===== src/rtl/lut_arb_pkg.sv =====
// Shared types and default sizing for the LUT port arbiter: FSM state
// encoding and the parameter defaults used by the top level.
package lut_arb_pkg;

  localparam int DEF_NREQ           = 4;
  localparam int DEF_ABITS          = 4;
  localparam int DEF_DBITS          = 2;
  localparam bit DEF_CLEAR_ON_RESET = 1'b1;

  typedef enum logic {
    CLEAR = 1'b0,
    RUN   = 1'b1
  } state_e;

endpackage


===== src/rtl/rr_pick.sv =====
// Round-robin picker: returns the first eligible requester at or after the
// pointer, wrapping modulo N, as a one-hot grant plus a valid flag.
module rr_pick #(
  parameter int N  = 4,
  parameter int PW = (N > 1) ? $clog2(N) : 1
) (
  input  logic [N-1:0]  i_elig,
  input  logic [PW-1:0] i_ptr,
  output logic [N-1:0]  o_grant,
  output logic          o_valid
);

  logic [PW-1:0] w_idx;

  // NOTE: every output of a combinational block gets a default before any
  // conditional assignment; a path that leaves one unassigned infers a latch.
  always_comb begin
    o_grant = '0;
    o_valid = 1'b0;
    w_idx   = '0;
    for (int k = 0; k < N; k++) begin
      w_idx = PW'((int'(i_ptr) + k) % N);
      if (!o_valid && i_elig[w_idx]) begin
        o_grant[w_idx] = 1'b1;
        o_valid        = 1'b1;
      end
    end
  end

endmodule


===== src/rtl/lut_port_arbiter.sv =====
// Multi-requester arbiter in front of a single-port RW lookup table, with an
// optional zero-fill pass after reset or on demand.
module lut_port_arbiter
  import lut_arb_pkg::*;
#(
  parameter int NREQ           = DEF_NREQ,
  parameter int ABITS          = DEF_ABITS,
  parameter int DBITS          = DEF_DBITS,
  parameter bit CLEAR_ON_RESET = DEF_CLEAR_ON_RESET
) (
  input  logic                   clk,
  input  logic                   rst,
  input  logic                   clr,
  input  logic [NREQ-1:0]        req,
  input  logic [NREQ-1:0]        req_we,
  input  logic [NREQ*ABITS-1:0]  req_addr,
  input  logic [NREQ*DBITS-1:0]  req_wdata,
  output logic [NREQ-1:0]        ack,
  output logic [DBITS-1:0]       rdata,
  output logic                   busy,
  output logic [ABITS-1:0]       mem_addr,
  output logic                   mem_wr_en,
  output logic [DBITS-1:0]       mem_wr_data,
  input  logic [DBITS-1:0]       mem_rd_data
);

  localparam int               PW        = (NREQ > 1) ? $clog2(NREQ) : 1;
  localparam logic [ABITS-1:0] LAST_ADDR = '1;
  localparam state_e           RST_STATE = CLEAR_ON_RESET ? CLEAR : RUN;

  state_e           r_state;
  logic [ABITS-1:0] r_cnt;
  logic [PW-1:0]    r_ptr;
  logic [NREQ-1:0]  r_ack;
  logic [DBITS-1:0] r_rdata;

  logic [NREQ-1:0]  w_elig;
  logic [NREQ-1:0]  w_grant;
  logic             w_grant_vld;
  logic [PW-1:0]    w_win_idx;
  logic [PW-1:0]    w_ptr_nxt;
  logic [ABITS-1:0] w_sel_addr;
  logic             w_sel_we;
  logic [DBITS-1:0] w_sel_wdata;

  // A requester whose ack is going out this cycle is masked so it cannot be
  // served twice back to back; clr and rst suppress any new grant.
  assign w_elig = (r_state == RUN && !rst && !clr) ? (req & ~r_ack) : '0;

  rr_pick #(
    .N  (NREQ),
    .PW (PW)
  ) u_rr_pick (
    .i_elig  (w_elig),
    .i_ptr   (r_ptr),
    .o_grant (w_grant),
    .o_valid (w_grant_vld)
  );

  always_comb begin
    w_win_idx   = '0;
    w_sel_addr  = '0;
    w_sel_we    = 1'b0;
    w_sel_wdata = '0;
    for (int i = 0; i < NREQ; i++) begin
      if (w_grant[i]) begin
        w_win_idx   = PW'(i);
        w_sel_addr  = req_addr[i*ABITS +: ABITS];
        w_sel_we    = req_we[i];
        w_sel_wdata = req_wdata[i*DBITS +: DBITS];
      end
    end
  end

  assign w_ptr_nxt = (w_win_idx == PW'(NREQ - 1)) ? '0 : w_win_idx + PW'(1);

  always_comb begin
    mem_addr    = '0;
    mem_wr_en   = 1'b0;
    mem_wr_data = '0;
    if (!rst) begin
      if (r_state == CLEAR) begin
        mem_addr  = r_cnt;
        mem_wr_en = 1'b1;
      end else if (w_grant_vld) begin
        mem_addr    = w_sel_addr;
        mem_wr_en   = w_sel_we;
        mem_wr_data = w_sel_wdata;
      end
    end
  end

  // NOTE: state registers use non-blocking assignments so every flop samples
  // pre-edge values regardless of statement order.
  always_ff @(posedge clk) begin
    if (rst) begin
      r_state <= RST_STATE;
      r_cnt   <= '0;
      r_ptr   <= '0;
      r_ack   <= '0;
      r_rdata <= '0;
    end else begin
      r_ack <= w_grant;
      if (w_grant_vld) begin
        r_rdata <= mem_rd_data;
        r_ptr   <= w_ptr_nxt;
      end
      case (r_state)
        CLEAR: begin
          r_cnt <= r_cnt + 1'b1;
          if (r_cnt == LAST_ADDR) r_state <= RUN;
        end
        RUN: begin
          if (clr) begin
            r_state <= CLEAR;
            r_cnt   <= '0;
          end
        end
        default: r_state <= RUN;
      endcase
    end
  end

  assign ack   = r_ack;
  assign rdata = r_rdata;
  assign busy  = (r_state == CLEAR);

endmodule

===== config.mk =====
export PLATFORM = asap7
export DESIGN_NAME = lut_port_arbiter
export DESIGN_NICKNAME = d
export VERILOG_FILES = /design/src/rtl/lut_arb_pkg.sv /design/src/rtl/rr_pick.sv /design/src/rtl/lut_port_arbiter.sv
export SDC_FILE = /design/constraint.sdc
export NUM_CORES = 1
export LEC_CHECK = 0
export BUFFER_PORTS_ARGS = -buffer_cell BUFx2_ASAP7_75t_R
export CAP_MARGIN = 40
export CELL_PAD_IN_SITES_DETAIL_PLACEMENT = 1
export CELL_PAD_IN_SITES_GLOBAL_PLACEMENT = 1
export CORE_ASPECT_RATIO = 0.8
export CORE_UTILIZATION = 35
export CORNER = TC
export DETAILED_ROUTE_END_ITERATION = 6
export GPL_TIMING_DRIVEN = 1
export PLACE_DENSITY_LB_ADDON = 0.1
export REMOVE_ABC_BUFFERS = 1
export SLEW_MARGIN = 15
export SYNTH_ARGS = -nofsm -noshare
export SYNTH_HDL_FRONTEND = slang
export SYNTH_SLANG_ARGS = --single-unit

===== constraint.sdc =====
# times in ps, capacitances in fF
create_clock -name clk -period 320 [get_ports clk]
set_input_delay 48 -clock clk [delete_from_list [all_inputs] [get_ports clk]]
set_output_delay 48 -clock clk [all_outputs]
set_load 1 [all_outputs]

==> metrics.cfg, run 1 <==
[yosys]
yosys_warnings = 1
synth_cells = 108
ys_types = 28
synth_top_flop_cell = DFFHQNx1
synth_area_um2 = 13.81
synth-seq-cells = 13
ys_seq_area_share_pct = 27.46
syn-mean-instance-area_um2 = 0.1278
ys_async_sr_fraction_pct = 0
synth_top_cell_by_area = DFFHQNx1
synth_area_leaders = DFFHQNx1 (27%), AO222x2 (8.9%), OA21x2 (5.2%), NAND2x1 (5.1%), OA211x2 (5.1%)
netlist.area_leader.share_pct = 27.46

[floorplanning]
die_h_um = 7.618
die_width_um = 9.022
rows = 20
initial_core_util_pct = 36.71
die_area_um2 = 68.73
ios = 51
fp.coreArea_um2 = 37.62

[drt]
drc = 0
m3_wirelength_um = 164
wl_m2_um = 150
vias = 1275
finalWirelength_um = 384
ant_nets = 0
routedWlPerCell_um = 1.873
first_pass_iters = 3
wl_m4_um = 52
via_per_inst = 6.220
drtIter0Drc = 26

[outcome]
outcome = finished with violations
violations = setup timing

[critical_path]
crit_required_ps = 272
cp_slowest_stage_delay_ps = 76
start_kind = flop
cp_top_family = compound AO/OA/AOI/OAI gates
critPathBufInv = 1
rrSetupSlack_ps = 75
crit_type = flop to primary output
critical_path.max_fanout = 9
cpMaxStageDelayCell = DFFHQNx2
worstPathArrival_ps = 302
worstPathCellList = NAND2x1 -> OA22x2 -> AND4x2 -> AO222x2 -> OA211x2 -> BUFx2
r2r-end = r_ptr[1]$_SDFFE_PP0P_
r2r_start = r_state$_SDFF_PP0_
end_kind = primary output
rr_worst_depth = 5

[cts]
clk_pin_slew_ps = 24
root_buffer = BUFx2
cts.sink_count = 13
cts_tree = built
cts_hold_buffers = 0
max-clock-path-buffers = 2
cts_max_level = 1
cts_buffers = 3
clock_latency_ps = 42

[sta]
skew_ps = 2.434
fmax_ghz = 2.859
finalHoldViolations = 0
fin_crit_ps = 349.8
worst_slack_ps = -29.80
setup_tns_ps = -170.2
finalCritPeriodShare_pct = 109.3
drv_slew = 0
worst_pin_slew_ps = 62.29
rsz0062_at_grt = yes
slew_headroom_pct = 80.54
finalSetupViolations = 7

[hold_path]
holdPathEnd = r_ptr[0]$_SDFFE_PP0P_
holdPathStages = 2
min_path_type = input port to flop
hp-start = rst

[global_routing]
grt_pass1_vias = 1315
grt_usage_pct = 7.349
grt_overflow = 0
grt_max_degree = 10
grt_pass1_wl_um = 623

[pwr]
ir_worst_vdd_mv = 1.921
p_per_area_nw_per_um2 = 5226
power_leakage_nw = 19.01
power_w = 0.00009935

[cells_and_area]
num_antenna_cells = 0
fin_area_um2 = 19.01
layout_commonest_cell = BUFx2
nets = 203
fin_util_pct = 50.54
regArea_um2 = 3.805
final_cell_mix = BUFx2 (50), INVx1 (14), BUFx3 (13), DFFHQNx1 (12), OA21x2 (9)
area_growth_pct = 37.70
nFillCells = 284
drive_gt1_share_pct = 60.00
multi_input_area_um2 = 8.646

[placed_design]
dp_slack_ps = 1.085
place_area_um2 = 18.17
place_congestion = 0.5239
dp_hpwl_um = 307.9
port_buffers = 50

[job]
maxCapViolCount = 0

==> worst max-delay path by stage <==
stage	slack, ps	end	startpoint	depth (start not counted)
after floorplan	-9	mem_addr[0]	r_state$_SDFF_PP0_	5
after global placement	8	mem_addr[0]	r_ptr[1]$_SDFFE_PP0P_	6
after detailed placement	1	mem_addr[0]	r_ptr[1]$_SDFFE_PP0P_	6
after CTS	-31	mem_addr[0]	r_state$_SDFF_PP0_	7
after global routing	-40	mem_addr[0]	r_ptr[1]$_SDFFE_PP0P_	6
final	-30	mem_addr[0]	r_ptr[1]$_SDFFE_PP0P_	6
==> sequential cells by signal, summed over array words and instances, names as in the netlist <==
| signal | flops |
|---|---|
| ack | 4 |
| r_state | 1 |
| rdata | 2 |
| r_cnt | 4 |
| r_ptr | 2 |
==> cell families (layout without fill, tap and decap cells) <==
kind of cell           after synthesis  in the layout  share of synthesized area [%]
AO/OA/AOI/OAI                       41             43                          37.80
AND/OR/NAND/NOR                     30             30                          20.91
buffers and inverters               22             77                          11.51
flip-flops                          13             13                          27.46
XOR/XNOR                             2              2                          2.323
==> synthesized netlist by cell type (2+ instances only) <==
library cell  instances
NOR2x1                2
AO22x1                3
DFFHQNx1             13
OA21x2                7
OAI21x1               2
OR4x1                 2
BUFx4f                2
AOI211x1              2
AOI22x1               3
AOI21x1               3
INVx1                14
AO222x2               7
OR3x1                 7
BUFx3                 3
XNOR2x2               2
NAND2x1               8
AND3x1                2
AND2x2                6
OA211x2               6
AO21x1                6
==> through the flow <==
step / hold slack, ps / instances
after detailed placement: 66.62 / 196
after global placement: 65.70 / 196
after global routing: 20.75 / 205
final: 23.00 / 205
after floorplan: 42.71 / 100
after CTS: 22.48 / 204
==> timing repair <==
action	CTS	global route
pin swaps	3	0
cloned	2	0
gates resized for setup	6	0
setup endpoints to repair	7	7
setup buffers	2	1
==> power by group <==
group / internal (W) / switching [W]
registers: 0.0000491 / 0.00000166
clock network: 0.0000127 / 0.0000157
logic: 0.0000121 / 0.00000809
total: 0.0000739 / 0.0000255
==> layout make-up <==
class | instances | area share (%)
clock buffer | 4 | 1.534
multi-input combinational | 75 | 45.48
inverter | 14 | 3.221
tap | 40 | 6.135
sequential | 13 | 20.02
timing repair buffer | 59 | 23.62
==> metal layers <==
metal / GRT usage [%] / up-vias / part of all wire (%)
M3: 13.82 / 98 / 43
M2: 15.37 / 642 / 39
M6: 0 / 0 / 0
M5: 2.471 / 0 / 4.2
M1: - / 512 / -
M4: 4.593 / 23 / 14
M7: 0 / - / 0
(Power assumes the default switching activity.)
==> run 2, diff against run 1 <==
--- a/config.mk
+++ b/config.mk
@@ -14,6 +14,7 @@
 export CORNER = TC
 export DETAILED_ROUTE_END_ITERATION = 6
 export GPL_TIMING_DRIVEN = 1
+export MAX_ROUTING_LAYER = M5
 export PLACE_DENSITY_LB_ADDON = 0.1
 export REMOVE_ABC_BUFFERS = 1
 export SLEW_MARGIN = 15
==> constraint.sdc (replaced) <==
# times in ps, capacitances in fF
create_clock -name clk -period 390 [get_ports clk]
set_input_delay 58.5 -clock clk [delete_from_list [all_inputs] [get_ports clk]]
set_output_delay 58.5 -clock clk [all_outputs]
set_load 1 [all_outputs]
==> metrics.cfg, run 2 (same netlist as run 1, synthesis figures left out) <==
[sta]
worst_slack_ps = 17.96
skew_ps = 2.554
fmax_ghz = 2.688
drv_slew = 0
setup_tns_ps = 0
slew_headroom_pct = 80.47
rsz0062_at_grt = no
finalSetupViolations = 0
finalCritPeriodShare_pct = 95.39
worst_pin_slew_ps = 62.48
finalHoldViolations = 0
fin_crit_ps = 372.0

[pwr]
ir_worst_vdd_mv = 1.023
p_per_area_nw_per_um2 = 4476
power_leakage_nw = 17.39

[global_routing]
grt_overflow = 0
grt_pass1_wl_um = 570
grt_max_degree = 15
grt_pass1_vias = 1299
grt_usage_pct = 8.727

[critical_path]
crit_required_ps = 332
rr_worst_depth = 5
crit_type = flop to primary output
worstPathArrival_ps = 314
r2r-end = r_ptr[1]$_SDFFE_PP0P_
r2r_start = r_state$_SDFF_PP0_
start_kind = flop
end_kind = primary output
critical_path.max_fanout = 10
rrSetupSlack_ps = 152

[floorplanning]
die_area_um2 = 68.73
fp.coreArea_um2 = 37.62
rows = 20
initial_core_util_pct = 36.71
ios = 51
die_width_um = 9.022
die_h_um = 7.618

[cts]
clk_pin_slew_ps = 25
cts_max_level = 1
max-clock-path-buffers = 2
root_buffer = BUFx2
cts_buffers = 3
cts_tree = built
cts.sink_count = 13
cts_hold_buffers = 0
clock_latency_ps = 42

[drt]
wl_m4_um = 43
ant_nets = 0
vias = 1206
drtIter0Drc = 15
routedWlPerCell_um = 1.821
wl_m2_um = 142
via_per_inst = 6.153
drc = 0
first_pass_iters = 2
m3_wirelength_um = 154
finalWirelength_um = 357

[cells_and_area]
drive_gt1_share_pct = 57.05
nFillCells = 283
area_growth_pct = 31.68
layout_commonest_cell = BUFx2
final_cell_mix = BUFx2 (54), INVx1 (14), DFFHQNx1 (12), NAND2x1 (8)
nets = 194
num_antenna_cells = 0

[placed_design]
dp_hpwl_um = 291.2
port_buffers = 50
dp_slack_ps = 36.28
place_congestion = 0.5617

[hold_path]
holdPathEnd = r_cnt[0]$_SDFFE_PP0P_
min_path_type = input port to flop
holdPathStages = 2
hp-start = rst

[outcome]
outcome = finished, final reports clean

[job]
maxCapViolCount = 0

## run 2: routing by layer
| layer | up-vias | GRT usage (%) | part of all wire, % |
|---|---|---|---|
| M7 | - | - | 0 |
| M6 | 0 | - | 0 |
| M5 | 0 | 2.915 | 4.8 |
| M4 | 21 | 3.858 | 12 |
| M3 | 86 | 12.61 | 43 |
| M2 | 609 | 13.57 | 40 |
| M1 | 490 | - | - |
## run 2: repair_timing
action                     CTS  global route
resized for setup            0             1
setup endpoints to repair    0             1
setup buffers                0             1
## run 2: final cells by class
cell class / count / area, µm² / share of cell area (%)
multi-input cells: 73 / 8.427 / 46.35
repair buffers: 52 / 3.878 / 21.33
flip-flops and latches: 13 / 3.805 / 20.93
well taps: 40 / 1.166 / 6.415
inverters: 14 / 0.6124 / 3.368
clock buffers: 4 / 0.2916 / 1.604
## run 2: power breakdown
part / switching [W] / internal (W)
Sequential: 0.00000131 / 0.0000403
Clock: 0.0000136 / 0.0000104
Combinational: 0.00000646 / 0.00000936
## run 2: worst max path at each step
stage                                from          end  slack [ps]  cells after the start
floorplan              r_state$_SDFF_PP0_  mem_addr[0]          50                      5
global placement                      rst  mem_addr[0]          38                      7
detailed placement                    rst  mem_addr[0]          36                      7
CTS                 r_ptr[0]$_SDFFE_PP0P_  mem_addr[0]           5                      6
global route        r_ptr[1]$_SDFFE_PP0P_  mem_addr[0]           6                      6
finish                 r_state$_SDFF_PP0_  mem_addr[0]          18                      6
## run 2: stage by stage
step	hold WS [ps]	power, W	std cells	instance area, µm²	util, %
floorplan	53.21	0.00004993	100	12.83	-
global placement	65.22	0.00005899	191	17.73	47.13
detailed placement	67.64	0.00005913	191	17.73	47.13
CTS	40.71	0.00008176	195	18.02	47.91
global route	40.03	0.00008407	196	18.18	48.33
finish	40.92	0.00008138	196	18.18	48.33
## run 2: critical path: stages (launching register included)
cell,delay (ps)
DFFHQNx1,72
NOR3x2,26
OA211x2,43
OA21x2,29
AO222x2,46
OA211x2,32
BUFx2,21
==> run 3, diff against run 2 <==
--- a/config.mk
+++ b/config.mk
@@ -5,14 +5,13 @@
 export SDC_FILE = /design/constraint.sdc
 export NUM_CORES = 1
 export LEC_CHECK = 0
-export BUFFER_PORTS_ARGS = -buffer_cell BUFx2_ASAP7_75t_R
-export CAP_MARGIN = 40
 export CELL_PAD_IN_SITES_DETAIL_PLACEMENT = 1
 export CELL_PAD_IN_SITES_GLOBAL_PLACEMENT = 1
 export CORE_ASPECT_RATIO = 0.8
-export CORE_UTILIZATION = 35
+export CORE_UTILIZATION = 45
 export CORNER = TC
 export DETAILED_ROUTE_END_ITERATION = 6
+export DONT_BUFFER_PORTS = 1
 export GPL_TIMING_DRIVEN = 1
 export MAX_ROUTING_LAYER = M5
 export PLACE_DENSITY_LB_ADDON = 0.1
==> metrics.cfg, run 3 (same netlist as run 1, synthesis figures left out) <==
[outcome]
outcome = finished, final reports clean

[sta]
fmax_ghz = 2.776
setup_tns_ps = 0
skew_ps = 3.170
finalHoldViolations = 0
rsz0062_at_grt = no
worst_pin_slew_ps = 61.36
fin_crit_ps = 360.2
finalCritPeriodShare_pct = 92.36
drv_slew = 0
finalSetupViolations = 0
slew_headroom_pct = 80.83

[cells_and_area]
drive_gt1_share_pct = 35.24
layout_commonest_cell = INVx1
nets = 143
final_cell_mix = INVx1 (14), DFFHQNx1 (13), NAND2x1 (8)
fin_util_pct = 47.66
area_growth_pct = 3.275
num_antenna_cells = 0

[floorplanning]
die_area_um2 = 56.97
ios = 51
rows = 18
initial_core_util_pct = 46.15
die_h_um = 6.954
die_width_um = 8.193
fp.coreArea_um2 = 29.92

[critical_path]
cpMaxStageDelayCell = DFFHQNx1
end_kind = primary output
worstPathArrival_ps = 302
cp_slowest_stage_delay_ps = 78
critical_path.max_fanout = 8
crit_type = flop to primary output
crit_required_ps = 332
start_kind = flop
worstPathCellList = INVx1 -> OR3x1 -> AND3x1 -> AO222x2 -> OA211x2

[pwr]
power_leakage_nw = 12.72
ir_worst_vdd_mv = 0.9599
p_per_area_nw_per_um2 = 5074

[cts]
cts_resized = 0
cts_buffers = 3
cts.sink_count = 13
cts_hold_buffers = 0
cts_tree = built
cts_max_level = 1
max-clock-path-buffers = 2
root_buffer = BUFx2
cts_setup_buffers = 0
clk_pin_slew_ps = 25
clock_latency_ps = 42

[drt]
first_pass_iters = 2
drc = 0
vias = 1009
drtIter0Drc = 24
finalWirelength_um = 317
wl_m2_um = 138
routedWlPerCell_um = 2.248
ant_nets = 0
wl_m4_um = 32
m3_wirelength_um = 122
via_per_inst = 7.156

[placed_design]
dp_hpwl_um = 257.2
place_congestion = 0.5995
port_buffers = 0

[global_routing]
grt_max_degree = 15
grt_pass1_wl_um = 491
grt_usage_pct = 9.042
grt_overflow = 0
grt_pass1_vias = 1057

[job]
maxCapViolCount = 0

[hold_path]
min_path_type = input port to flop

## run 3: cell types whose count changed in the layout (fill, tap and decap cells not counted), sizes merged
cell / before / now
BUF: 56 / 5
## run 3: per-layer routing
metal  up-vias  global-route usage, %  share of wire (%)
M1         388                      -                  -
M2         529                  16.33                 44
M3          70                  10.69                 38
M4          22                  3.785                 10
M6           0                      -                  0
M5           0                  3.799                7.3
M7           -                      -                  0
## run 3: cell type report
class                   instances  area [µm²]
repair buffers                  1     0.08748
fillers                       205       15.66
well taps                      36       1.050
multi-input cells              73       8.427
inverters                      14      0.6124
clock buffers                   4      0.2916
flip-flops and latches         13       3.791
## run 3: worst paths after layout
kind,end,start,cells after the start,slack (ps)
hold / removal,r_cnt[2]$_SDFFE_PP0P_,rst,1,7
setup / recovery,mem_addr[0],r_ptr[1]$_SDFFE_PP0P_,5,30
hold reg to reg,r_cnt[3]$_SDFFE_PP0P_,r_cnt[3]$_SDFFE_PP0P_,1,66
setup reg to reg,r_ptr[1]$_SDFFE_PP0P_,r_state$_SDFF_PP0_,5,153
## run 3: worst max-delay path, delay by kind of cell (launching register included)
kind / cells / cell delay (ps)
compound gates: 2 / 82
flops: 1 / 78
simple gates: 2 / 68
buf+inv: 1 / 31
## run 3: through the flow
step / hold WS (ps) / setup slack [ps] / power, W / area (µm²) / cells
2_1_floorplan: 53.21 / 50.41 / 0.00004993 / 12.83 / 100
3_3_place_gp: 54.57 / 85.54 / 0.00005060 / 13.97 / 137
3_5_place_dp: 54.78 / 78.40 / 0.00005071 / 13.97 / 137
4_1_cts: 5.328 / 28.52 / 0.00007287 / 14.26 / 141
5_1_grt: 4.477 / 17.09 / 0.00007443 / 14.26 / 141
6_report: 6.639 / 29.78 / 0.00007235 / 14.26 / 141
## run 3: power breakdown
group          leakage (nW)  internal (W)   total [W]  switching [W]
Clock                 0.273     0.0000104   0.0000233      0.0000129
Sequential             2.86     0.0000403   0.0000416     0.00000128
Combinational          9.59    0.00000420  0.00000747     0.00000327
Total                  12.7     0.0000549   0.0000723      0.0000174
